$ cat src/rtl/tlu_arb_pkg.sv
// Shared types and constants for the TLU readout arbiter: state encoding,
// bus register map, default version and the stall-abort limit.
package tlu_arb_pkg;

    typedef enum logic {
        IDLE = 1'b0,
        LOCK = 1'b1
    } arb_state_t;

    localparam int ADDR_RESET   = 0;
    localparam int ADDR_MASK    = 1;
    localparam int ADDR_STATUS  = 2;
    localparam int ADDR_PKT_LO  = 3;
    localparam int ADDR_PKT_HI  = 4;
    localparam int ADDR_TIMEOUT = 5;

    localparam int VERSION       = 1;
    localparam int TIMEOUT_LIMIT = 255;

endpackage

$ cat src/rtl/tlu_rr_picker.sv
// Combinational round-robin picker: first candidate after 'last', wrapping,
// with 'last' itself checked last.
module tlu_rr_picker #(
    parameter int N_SRC = 2,
    parameter int IDX_W = (N_SRC > 1) ? $clog2(N_SRC) : 1
) (
    input  logic [N_SRC-1:0] candidates,
    input  logic [IDX_W-1:0] last,
    output logic             valid,
    output logic [IDX_W-1:0] index
);

    logic [IDX_W-1:0] pos;

    // Scan from the farthest offset down so the nearest candidate is written last and wins.
    always_comb begin
        valid = 1'b0;
        index = '0;
        pos   = '0;
        for (int k = N_SRC; k >= 1; k--) begin
            pos = IDX_W'((int'(last) + k) % N_SRC);
            if (candidates[pos]) begin
                valid = 1'b1;
                index = pos;
            end
        end
    end

endmodule

$ cat src/rtl/tlu_readout_arbiter.sv
// Packet-aware round-robin arbiter feeding the host readout path from N_SRC FWFT sources.
// Define ARB_TIMEOUT_EN to abort packets whose source stalls for too long.
module tlu_readout_arbiter #(
    parameter int ABUSWIDTH = 16,
    parameter int N_SRC     = 2,
    parameter int PKT_WORDS = 8,
    parameter int VERSION   = tlu_arb_pkg::VERSION
) (
    input  logic                   BUS_CLK,
    input  logic                   RST,
    input  logic [N_SRC-1:0]       SRC_EMPTY,
    input  logic [16*N_SRC-1:0]    SRC_DATA,
    output logic [N_SRC-1:0]       SRC_READ,
    input  logic                   OUT_READ,
    output logic                   OUT_EMPTY,
    output logic [15:0]            OUT_DATA,
    input  logic [ABUSWIDTH-1:0]   BUS_ADD,
    input  logic [7:0]             BUS_DATA_IN,
    output logic [7:0]             BUS_DATA_OUT,
    input  logic                   BUS_WR,
    input  logic                   BUS_RD
);

    import tlu_arb_pkg::*;

    localparam int IDX_W = (N_SRC > 1) ? $clog2(N_SRC) : 1;

    arb_state_t       state, next_state;
    logic [IDX_W-1:0] grant, last, pick;
    logic             pick_valid;
    logic [7:0]       word_cnt;
    logic [N_SRC-1:0] enable;
    logic [15:0]      packet_cnt;
    logic [7:0]       timeout_rd;
    logic [7:0]       rd_data;
    logic             lock, pop, end_pkt, abort, rst_int;
    logic             unused_bus_bits;

    assign unused_bus_bits = ^BUS_DATA_IN;

    // A write to register 0 resets everything on the same edge as RST would.
    assign rst_int = RST | (BUS_WR && BUS_ADD == ABUSWIDTH'(ADDR_RESET));

    assign lock      = (state == LOCK);
    assign OUT_EMPTY = lock ? SRC_EMPTY[grant] : 1'b1;
    assign OUT_DATA  = lock ? SRC_DATA[{grant, 4'b0000} +: 16] : 16'h0000;
    assign pop       = lock & OUT_READ & ~SRC_EMPTY[grant];
    assign SRC_READ  = pop ? (N_SRC'(1) << grant) : '0;
    assign end_pkt   = pop && (word_cnt == 8'(PKT_WORDS - 1));

    tlu_rr_picker #(
        .N_SRC (N_SRC),
        .IDX_W (IDX_W)
    ) picker (
        .candidates (enable & ~SRC_EMPTY),
        .last       (last),
        .valid      (pick_valid),
        .index      (pick)
    );

    always_ff @(posedge BUS_CLK) begin
        if (rst_int) begin
            state <= IDLE;
        end else begin
            state <= next_state;
        end
    end

    always_comb begin
        next_state = state;
        case (state)
            IDLE:    if (pick_valid) next_state = LOCK;
            LOCK:    if (end_pkt || abort) next_state = IDLE;
            default: next_state = IDLE;
        endcase
    end

    always_ff @(posedge BUS_CLK) begin
        if (rst_int) begin
            grant      <= '0;
            last       <= IDX_W'(N_SRC - 1);
            word_cnt   <= 8'd0;
            packet_cnt <= 16'd0;
        end else begin
            if (state == IDLE && pick_valid) begin
                grant    <= pick;
                word_cnt <= 8'd0;
            end else if (pop) begin
                word_cnt <= word_cnt + 8'd1;
            end
            if (end_pkt || abort) last <= grant;
            if (end_pkt && packet_cnt != 16'hFFFF) packet_cnt <= packet_cnt + 16'd1;
        end
    end

`ifdef ARB_TIMEOUT_EN
    logic [7:0] stall_cnt;
    logic [7:0] timeout_cnt;

    assign abort      = lock && SRC_EMPTY[grant] && (stall_cnt == 8'(TIMEOUT_LIMIT));
    assign timeout_rd = timeout_cnt;

    // Stall count only advances while the granted source starves an open packet.
    always_ff @(posedge BUS_CLK) begin
        if (rst_int) begin
            stall_cnt   <= 8'd0;
            timeout_cnt <= 8'd0;
        end else begin
            if (!lock || pop || abort) stall_cnt <= 8'd0;
            else if (SRC_EMPTY[grant]) stall_cnt <= stall_cnt + 8'd1;
            if (abort && timeout_cnt != 8'hFF) timeout_cnt <= timeout_cnt + 8'd1;
        end
    end
`else
    assign abort      = 1'b0;
    assign timeout_rd = 8'h00;
`endif

    always_comb begin
        rd_data = 8'h00;
        if (BUS_ADD == ABUSWIDTH'(ADDR_RESET))        rd_data = 8'(VERSION);
        else if (BUS_ADD == ABUSWIDTH'(ADDR_MASK))    rd_data = 8'(enable);
        else if (BUS_ADD == ABUSWIDTH'(ADDR_STATUS))  rd_data = {lock, 4'b0000, 3'(grant)};
        else if (BUS_ADD == ABUSWIDTH'(ADDR_PKT_LO))  rd_data = packet_cnt[7:0];
        else if (BUS_ADD == ABUSWIDTH'(ADDR_PKT_HI))  rd_data = packet_cnt[15:8];
        else if (BUS_ADD == ABUSWIDTH'(ADDR_TIMEOUT)) rd_data = timeout_rd;
    end

    always_ff @(posedge BUS_CLK) begin
        if (rst_int) begin
            enable       <= '1;
            BUS_DATA_OUT <= 8'h00;
        end else begin
            if (BUS_WR && BUS_ADD == ABUSWIDTH'(ADDR_MASK)) enable <= BUS_DATA_IN[N_SRC-1:0];
            if (BUS_RD) BUS_DATA_OUT <= rd_data;
        end
    end

endmodule

$ cat config.mk
export PLATFORM = asap7
export DESIGN_NAME = tlu_readout_arbiter
export DESIGN_NICKNAME = d
export VERILOG_FILES = /design/src/rtl/tlu_arb_pkg.sv /design/src/rtl/tlu_rr_picker.sv /design/src/rtl/tlu_readout_arbiter.sv
export SDC_FILE = /design/constraint.sdc
export NUM_CORES = 1
export LEC_CHECK = 0
export BUFFER_PORTS_ARGS = -buffer_cell BUFx2_ASAP7_75t_R
export CORE_MARGIN = 1
export CORE_UTILIZATION = 53
export CORNER = TC
export CTS_CLUSTER_DIAMETER = 15
export CTS_CLUSTER_SIZE = 28
export DETAILED_ROUTE_END_ITERATION = 8
export PLACE_DENSITY_LB_ADDON = 0.08
export SLEW_MARGIN = 0
export SYNTH_ARGS = -nofsm -noshare
export SYNTH_HDL_FRONTEND = slang
export SYNTH_HIERARCHICAL = 1
export SYNTH_MINIMUM_KEEP_SIZE = 0
export SYNTH_SLANG_ARGS = --single-unit
export TNS_END_PERCENT = 30
$ cat constraint.sdc
# times in ps, capacitances in fF
create_clock -name BUS_CLK -period 410 [get_ports BUS_CLK]
set_clock_uncertainty 5 [all_clocks]
set_input_delay 61.5 -clock BUS_CLK [delete_from_list [all_inputs] [get_ports BUS_CLK]]
set_output_delay 61.5 -clock BUS_CLK [all_outputs]
set_load 10 [all_outputs]
==> results of run 1 <==
per-stage QoR:
step / setup WS [ps] / utilization (%) / instance area, um^2
floorplan: 79.4 / - / 36.6
global placement: 56.3 / 65.3 / 43.7
detailed placement: 53.6 / 65.3 / 43.7
CTS: 10.3 / 66.7 / 44.7
global route: 11.9 / 66.8 / 44.7
finish: 23.2 / 66.8 / 44.7
worst register-to-register path, stage delays in order (launching register included):
cell	delay, ps
DFFHQNx1	69
OR5x1	70
OR3x2	55
OR5x1	91
NAND2x1	32
AND3x2	31
flip-flops by register name, indices dropped and copies added, names as in the netlist:
register,cells
last,1
BUS_DATA_OUT,8
enable,2
packet_cnt,16
word_cnt,8
grant,1
lock,1
path summary, 6_finish.rpt:
kind / to / cells after the start / slack (ps)
hold / removal: enable[1] / 2 / 16
hold reg to reg: BUS_DATA_OUT[2] / 1 / 54
setup reg to reg: packet_cnt[2] / 5 / 44
setup / recovery: SRC_READ[0] / 5 / 23
layout make-up:
cell class	instances	area, um^2	area share, %
Inverter	40	1.76	3.95
Clock buffer	6	0.569	1.27
Tap cell	60	1.75	3.92
Clock inverter	2	0.394	0.881
Multi-Input combinational cell	217	22.9	51.3
Sequential cell	37	10.8	24.2
Timing Repair Buffer	88	6.49	14.5
placed cells by master (no fill, tap or decap), types with 8 or more instances in the layout:
cell      netlist  layout
INVx1          39      39
DFFHQNx1       37      36
BUFx2          14      88
OR4x1          14      14
AND2x2         38      38
OA211x2        10      10
NOR2x1          8       8
OR3x1          21      21
OA21x2         12      12
AND3x1         15      15
AO21x1         24      24
NAND2x1        17      17
AND4x1          8       8
layer usage:
metal	GRT usage [%]	part of all wire, %	vias up
M1	-	-	1240
M2	22.3	43	1606
M3	16.2	44	159
M4	2.51	8.3	45
M5	2.73	3.7	0
M6	0	0	0
M7	0	0	-
cell families (layout without fill, tap and decap cells):
kind of cell    count (synthesis)  count (layout)  share of synthesized area (%)
xor+xnor                        2               2                          0.876
compound gates                 74              74                           25.5
buf+inv                        55             136                           8.00
flops                          37              37                           29.5
simple gates                  141             141                           36.1
report_power, final:
group          switching (W)  total [W]  internal, W
registers         0.00000205   0.000110     0.000108
clock network      0.0000410  0.0000666    0.0000255
logic              0.0000383  0.0000658    0.0000275
==> impl_metrics.yaml, run 1 <==
critical_path:
  crit_buf_inv: 1
  path_cells: "NAND2x1 -> OA21x2 -> AND3x1 -> AND2x2 -> BUFx2"
  critical_path_arrival_ps: 320
  worstReg2RegStart: "packet_cnt[3]"
  critPathLaunchType: "register"
  cp_slowest_stage_delay_ps: 90
  worstPathMaxFanout: 14
  critPathCaptureType: "primary output"
  crit_start: "grant"
  cp.required_ps: 344
  critical-path-top-delay-family: "simple AND/OR/NAND/NOR gates"
  path_class: "reg -> out"
  slowest_stage: "DFFHQNx2"
detailed_routing:
  wl_per_cell_um: 1.74
  vias: 3050
  first_pass_iters: 4
  wl_um: 783
  dr_wl_m3_um: 347
  wl_m2_um: 340
  dr_wl_m4_um: 65
  first_iter_violations: 81
  route.detailed.drc: 0
  viasPerCell: 6.78
  drtAntennaViolNets: 0
finish:
  nets: 452
  antennaDiodeCount: 0
  syn_to_final_growth_pct: 22.0
  drive_gt1_share_pct: 46.2
  final_cells: 450
  fillers: 408
cts:
  cts_made_buffers: 5
  h-tree-depth: 2
  cts-hold-fix-buffers: 0
  clk-insertion-delay-late_ps: 56
  cts_tree: "done"
  cts_resized: 0
  clockRootBuffer: "BUFx2"
  clkTransAtPathRegs_ps: 43
  cts.sink_count: 37
  postCtsSetupRepairBufs: 0
  clockBufferDepth: 2
grt:
  globalRoute.totalOverflow: 0
  grt_pass1_vias: 2804
  grtUsageTotal_pct: 8.97
  grt_pass1_wl_um: 1290
  grt_max_degree: 20
timing:
  tns_ps: 0
  timing.final.crit_share_pct: 94.3
  period_needed_ps: 387
  worst_pin_slew_ps: 165
  rsz0062_at_grt: "false"
  setup_viol: 0
  hold_viol_final: 0
  slew_headroom_pct: 48.5
  holdWs_ps: 15.6
  fmax_mhz: 2590
  slew_violations: 0
floorplanning:
  rows: 30
  initial_core_util_pct: 54.7
  ioPinCount: 90
  chipWidth_um: 10.3
  dieArea_um2: 106
  coreArea_um2: 66.9
  die_h_um: 10.3
placed_design:
  gp_congestion: 0.546
  dp_hpwl_um: 599
  numPortBuffers: 83
  dpl.cell_count: 442
logic_synthesis:
  yosys_warnings: 33
  synth.most_common_cell: "INVx1"
  syn-instance-count: 309
  synthTopCellsByArea: "DFFHQNx1 (29%), AND2x2 (9.1%), AO21x1 (5.7%), OR3x1 (5.0%), INVx1 (4.7%)"
  ys_seq_area_share_pct: 29.5
  synth-seq-cells: 37
  async_flop_share_pct: 0
  synthTopCellsByCount: "INVx1 (39), AND2x2 (38), DFFHQNx1 (37)"
  netlist_area_um2: 36.6
  syn_avg_cell_area_um2: 0.119
  netlist.area_leader.share_pct: 29.5
  synthFlopType: "DFFHQNx1"
  synth_nets: 372
  yosysTopAreaCell: "DFFHQNx1"
  ys_types: 31
pwr:
  p_leak_nw: 38.0
  p_total_w: 0.000242
  ir_drop_mv: 1.41
  power-per-cell-area_nw_per_um2: 5420
flow_run:
  maxCapViolCount: 0
hold_path:
  holdCritPathClass: "in -> reg"
  min_from: "RST"
run_status:
  status: "complete, no violations"
Power figures use the tool's default switching activity.
==> run 2: changes to the inputs <==
PLACE_DENSITY = 0.8   (was default)
PLACE_DENSITY_LB_ADDON = default   (was 0.08)
==> run 2 against run 1 <==
Compared with the run above: design area increased by 0.59%; largest power group unchanged; critical path depth unchanged; first-iteration DRC count increased by 31%; worst hold slack improved by 6.5 ps; sequential share of layout area decreased by 0.14 points; fmax about the same; combinational power about the same; sequential power about the same; count of clock-buffer cells in the layout increased by 2; critical path type unchanged.
==> impl_metrics.yaml, run 2 (synthesized netlist as in run 1, its figures left out) <==
placed_design:
  placed_cell_area_um2: 43.7
  numPortBuffers: 83
  dpl.cell_count: 442
  dp_hpwl_um: 599
  gp_congestion: 0.555
  dp_slack_ps: 53.8
grt:
  grt_max_degree: 20
  grt_pass1_wl_um: 1280
  grtUsageTotal_pct: 9.06
  globalRoute.totalOverflow: 0
  grt_pass1_vias: 2789
detailed_routing:
  wl_per_cell_um: 1.73
  wl_um: 778
  viasPerCell: 6.68
  first_pass_iters: 3
  drtAntennaViolNets: 0
  vias: 3005
  dr_wl_m4_um: 60
  first_iter_violations: 106
  dr_wl_m3_um: 345
  route.detailed.drc: 0
  wl_m2_um: 330
critical_path:
  cp_slowest_stage_delay_ps: 90
  path_class: "reg -> out"
  critical-path-top-delay-family: "simple AND/OR/NAND/NOR gates"
  cp.required_ps: 344
  worstPathMaxFanout: 14
  reg2reg_to: "packet_cnt[2]"
  path_cells: "NAND2x1 -> OA21x2 -> AND3x1 -> AND2x2 -> BUFx2"
  crit_buf_inv: 1
  critical_path_arrival_ps: 321
  worstReg2RegStart: "packet_cnt[0]"
  ff2ff_path_depth: 5
  reg2reg_slack_ps: 49
  critPathLaunchType: "register"
  critPathCaptureType: "primary output"
  slowest_stage: "DFFHQNx2"
cts:
  clockBufferDepth: 2
  clockRootBuffer: "BUFx2"
  clkTransAtPathRegs_ps: 34
  h-tree-depth: 2
  cts.sink_count: 37
  postCtsSetupRepairBufs: 0
  cts_tree: "done"
  cts_made_buffers: 5
  clk-insertion-delay-late_ps: 54
  cts-hold-fix-buffers: 0
finish:
  final_cells: 450
  drive_gt1_share_pct: 46.4
  syn_to_final_growth_pct: 22.7
  design_area_um2: 44.9
  nets: 452
  top_regs: "packet_cnt x16, BUS_DATA_OUT x8, word_cnt x8"
  antennaDiodeCount: 0
  mostFrequentLayoutCells: "BUFx2 (88), INVx1 (38), AND2x2 (38)"
  final_common_cell: "BUFx2"
  largest_reg_flops: 16
  top_register: "packet_cnt"
timing:
  setup_viol: 0
  slew_headroom_pct: 49.4
  worst_pin_slew_ps: 162
  holdWs_ps: 22.1
  rsz0062_at_grt: "false"
  timing.final.crit_share_pct: 94.4
  hold_viol_final: 0
  slew_violations: 0
  worst_slack_ps: 22.9
  tns_ps: 0
  period_needed_ps: 387
  fmax_mhz: 2580
floorplanning:
  coreArea_um2: 66.9
  initial_core_util_pct: 54.7
  ioPinCount: 90
  dieArea_um2: 106
  rows: 30
  die_h_um: 10.3
  chipWidth_um: 10.3
pwr:
  p_leak_nw: 38.8
  power-per-cell-area_nw_per_um2: 6010
  ir_drop_mv: 2.00
hold_path:
  holdCritPathClass: "in -> reg"
  hold_path_end: "enable[1]"
  holdPathStages: 2
  min_from: "RST"
run_status:
  status: "complete, no violations"
flow_run:
  maxCapViolCount: 0
## run 2: cell count changes in the layout (fill, tap and decap cells not counted), sizes merged
cell,before,now
BUF,94,96
CKINVDC,1,0
INV,41,40
## run 2: worst max path at each step
stage                   from             to  cells after the start
3_5_place_dp   packet_cnt[2]  packet_cnt[2]                      5
2_1_floorplan  packet_cnt[1]  packet_cnt[2]                      6
4_1_cts                grant   OUT_DATA[12]                      5
3_3_place_gp   packet_cnt[3]  packet_cnt[2]                      5
5_1_grt                grant    SRC_READ[0]                      5
6_report               grant    SRC_READ[0]                      5
## run 2: power by group
group          internal (W)  switching [W]
Sequential         0.000108     0.00000204
Combinational     0.0000275      0.0000385
Clock             0.0000569      0.0000374
Total              0.000192      0.0000780
## run 2: layout make-up
cell class	count	area, um^2
multi-input cells	217	22.9
well taps	60	1.75
clock buffers	8	1.21
inverters	40	1.78
fillers	357	22.0
repair buffers	88	6.49
flip-flops and latches	37	10.8
## run 2: metrics by stage
stage          utilization [%]  power (W)
6_report                  67.1   0.000270
5_1_grt                   67.1   0.000276
4_1_cts                   67.1   0.000271
3_5_place_dp              65.3   0.000180
3_3_place_gp              65.3   0.000180
2_1_floorplan                -   0.000163
## run 2: what timing repair did
action / CTS / global route
resized for setup: 0 / 2
hold endpoints to repair: 0 / 0
endpoints found under the setup margin: 0 / 18
## run 2: per-layer routing
layer	vias to the layer above	share of wire, %	global-route usage (%)
M5	0	5.3	3.78
M6	0	0	0
M3	195	44	16.6
M2	1517	42	21.6
M1	1240	-	-
M7	-	0	0
M4	53	7.7	2.28
==> run 3: changes to the inputs <==
CORE_MARGIN = 0.75   (was 1)
==> run 3 against run 2 <==
Compared with the run above: register-to-register slack worse by 3 ps; combinational power increased by 0.9%; global-route usage up 0.44 points; clock power is essentially flat; non-clock buffer count unchanged; utilization about the same; setup slack better by 12 ps; sequential power hardly changed; fmax up 3.2%; total power increased by 0.11%; first-iteration DRC count shrank 44%; highest routed layer unchanged.
==> impl_metrics.yaml, run 3 (synthesized netlist as in run 1, its figures left out) <==
finish:
  mostFrequentLayoutCells: "BUFx2 (88), INVx1 (39), AND2x2 (38)"
  top_register: "packet_cnt"
  fillers: 376
  nets: 452
  antennaDiodeCount: 0
  drive_gt1_share_pct: 45.9
  final_common_cell: "BUFx2"
  final_cells: 450
  syn_to_final_growth_pct: 22.6
  top_regs: "packet_cnt x16, BUS_DATA_OUT x8, word_cnt x8"
  largest_reg_flops: 16
timing:
  timing.final.crit_share_pct: 91.4
  worst_pin_slew_ps: 160
  rsz0062_at_grt: "false"
  hold_viol_final: 0
  tns_ps: 0
  setup_viol: 0
  fmax_mhz: 2670
  period_needed_ps: 375
  slew_violations: 0
  slew_headroom_pct: 50.0
grt:
  globalRoute.totalOverflow: 0
  grtUsageTotal_pct: 9.51
  grt_pass1_wl_um: 1220
  grt_pass1_vias: 2811
  grt_max_degree: 20
cts:
  cts-hold-fix-buffers: 0
  h-tree-depth: 2
  postCtsSetupRepairBufs: 0
  cts.sink_count: 37
  clkTransAtPathRegs_ps: 35
  cts_resized: 0
  cts_made_buffers: 5
  clockRootBuffer: "BUFx2"
  clk-insertion-delay-late_ps: 54
  clockBufferDepth: 2
  cts_tree: "done"
critical_path:
  reg2reg_slack_ps: 46
  critPathLaunchType: "register"
  critical_path_arrival_ps: 308
  worstPathMaxFanout: 17
  reg2reg_to: "packet_cnt[2]"
  worstReg2RegStart: "packet_cnt[3]"
  cp.required_ps: 344
  crit_start: "grant"
  path_class: "reg -> out"
  setup.worst_path.end: "OUT_DATA[10]"
  ff2ff_path_depth: 5
  critPathCaptureType: "primary output"
pwr:
  ir_drop_mv: 2.04
  p_leak_nw: 38.7
  power-per-cell-area_nw_per_um2: 6020
floorplanning:
  coreArea_um2: 66.9
  chipWidth_um: 9.81
  initial_core_util_pct: 54.7
  die_h_um: 9.81
  rows: 30
  dieArea_um2: 96.3
  ioPinCount: 90
detailed_routing:
  route.detailed.drc: 0
  wl_um: 744
  drtAntennaViolNets: 0
  dr_wl_m3_um: 337
  wl_m2_um: 308
  viasPerCell: 6.53
  wl_per_cell_um: 1.65
  vias: 2939
  first_iter_violations: 59
  dr_wl_m4_um: 61
  first_pass_iters: 3
placed_design:
  gp_congestion: 0.558
  dp_hpwl_um: 575
  dpl.cell_count: 442
  numPortBuffers: 83
run_status:
  status: "complete, no violations"
flow_run:
  maxCapViolCount: 0
hold_path:
  holdCritPathClass: "in -> reg"
[run 3: area by class of cell]
class	instances	area, um^2	share of cell area [%]
inverters	40	1.76	3.93
multi-input cells	217	22.9	51.0
repair buffers	88	6.49	14.4
well taps	60	1.75	3.90
clock buffers	8	1.21	2.69
flip-flops and latches	37	10.8	24.0
[run 3: layer usage]
metal  vias to the layer above  GRT usage (%)  share of wire [%]
M1                        1240              -                  -
M2                        1489           21.8                 41
M3                         167           18.2                 45
M4                          43           2.26                8.2
M5                           0           3.94                4.8
M6                           0              0                  0
M7                           -              0                  0
[run 3: how the worst min path moves through the flow]
stage,start,to,slack [ps],cells past startpoint
after floorplan,BUS_DATA_OUT[0],BUS_DATA_OUT[0],52,1
final,RST,enable[0],21,2
after CTS,RST,enable[0],19,2
after global placement,BUS_DATA_OUT[2],BUS_DATA_OUT[2],55,1
after global routing,RST,enable[0],18,2
after detailed placement,BUS_DATA_OUT[4],BUS_DATA_OUT[4],54,1
[run 3: worst max-delay path: stages, from the launching register on]
cell and delay [ps]:
DFFHQNx1 73, BUFx3 36, INVx1 57, AO21x1 30, AND2x2 20, BUFx2 36
[run 3: report_power, final]
part	internal (W)	leakage (nW)	switching, W
combinational	0.0000278	28.9	0.0000389
sequential	0.000107	8.13	0.00000148
clock	0.0000569	1.67	0.0000377
total	0.000192	38.7	0.0000781
[run 3: through the flow]
| stage | util, % | worst slack (ps) | total power [W] | area [um^2] | hold slack, ps |
|---|---|---|---|---|---|
| 6_report | 67.1 | 35.1 | 0.000270 | 44.9 | 20.6 |
| 5_1_grt | 67.1 | 21.8 | 0.000277 | 44.9 | 17.5 |
| 4_1_cts | 67.1 | 33.7 | 0.000272 | 44.9 | 19.3 |
| 3_5_place_dp | 65.3 | 54.6 | 0.000181 | 43.7 | 53.9 |
| 3_3_place_gp | 65.3 | 53.8 | 0.000180 | 43.7 | 54.9 |
| 2_1_floorplan | - | 79.4 | 0.000163 | 36.6 | 52.0 |
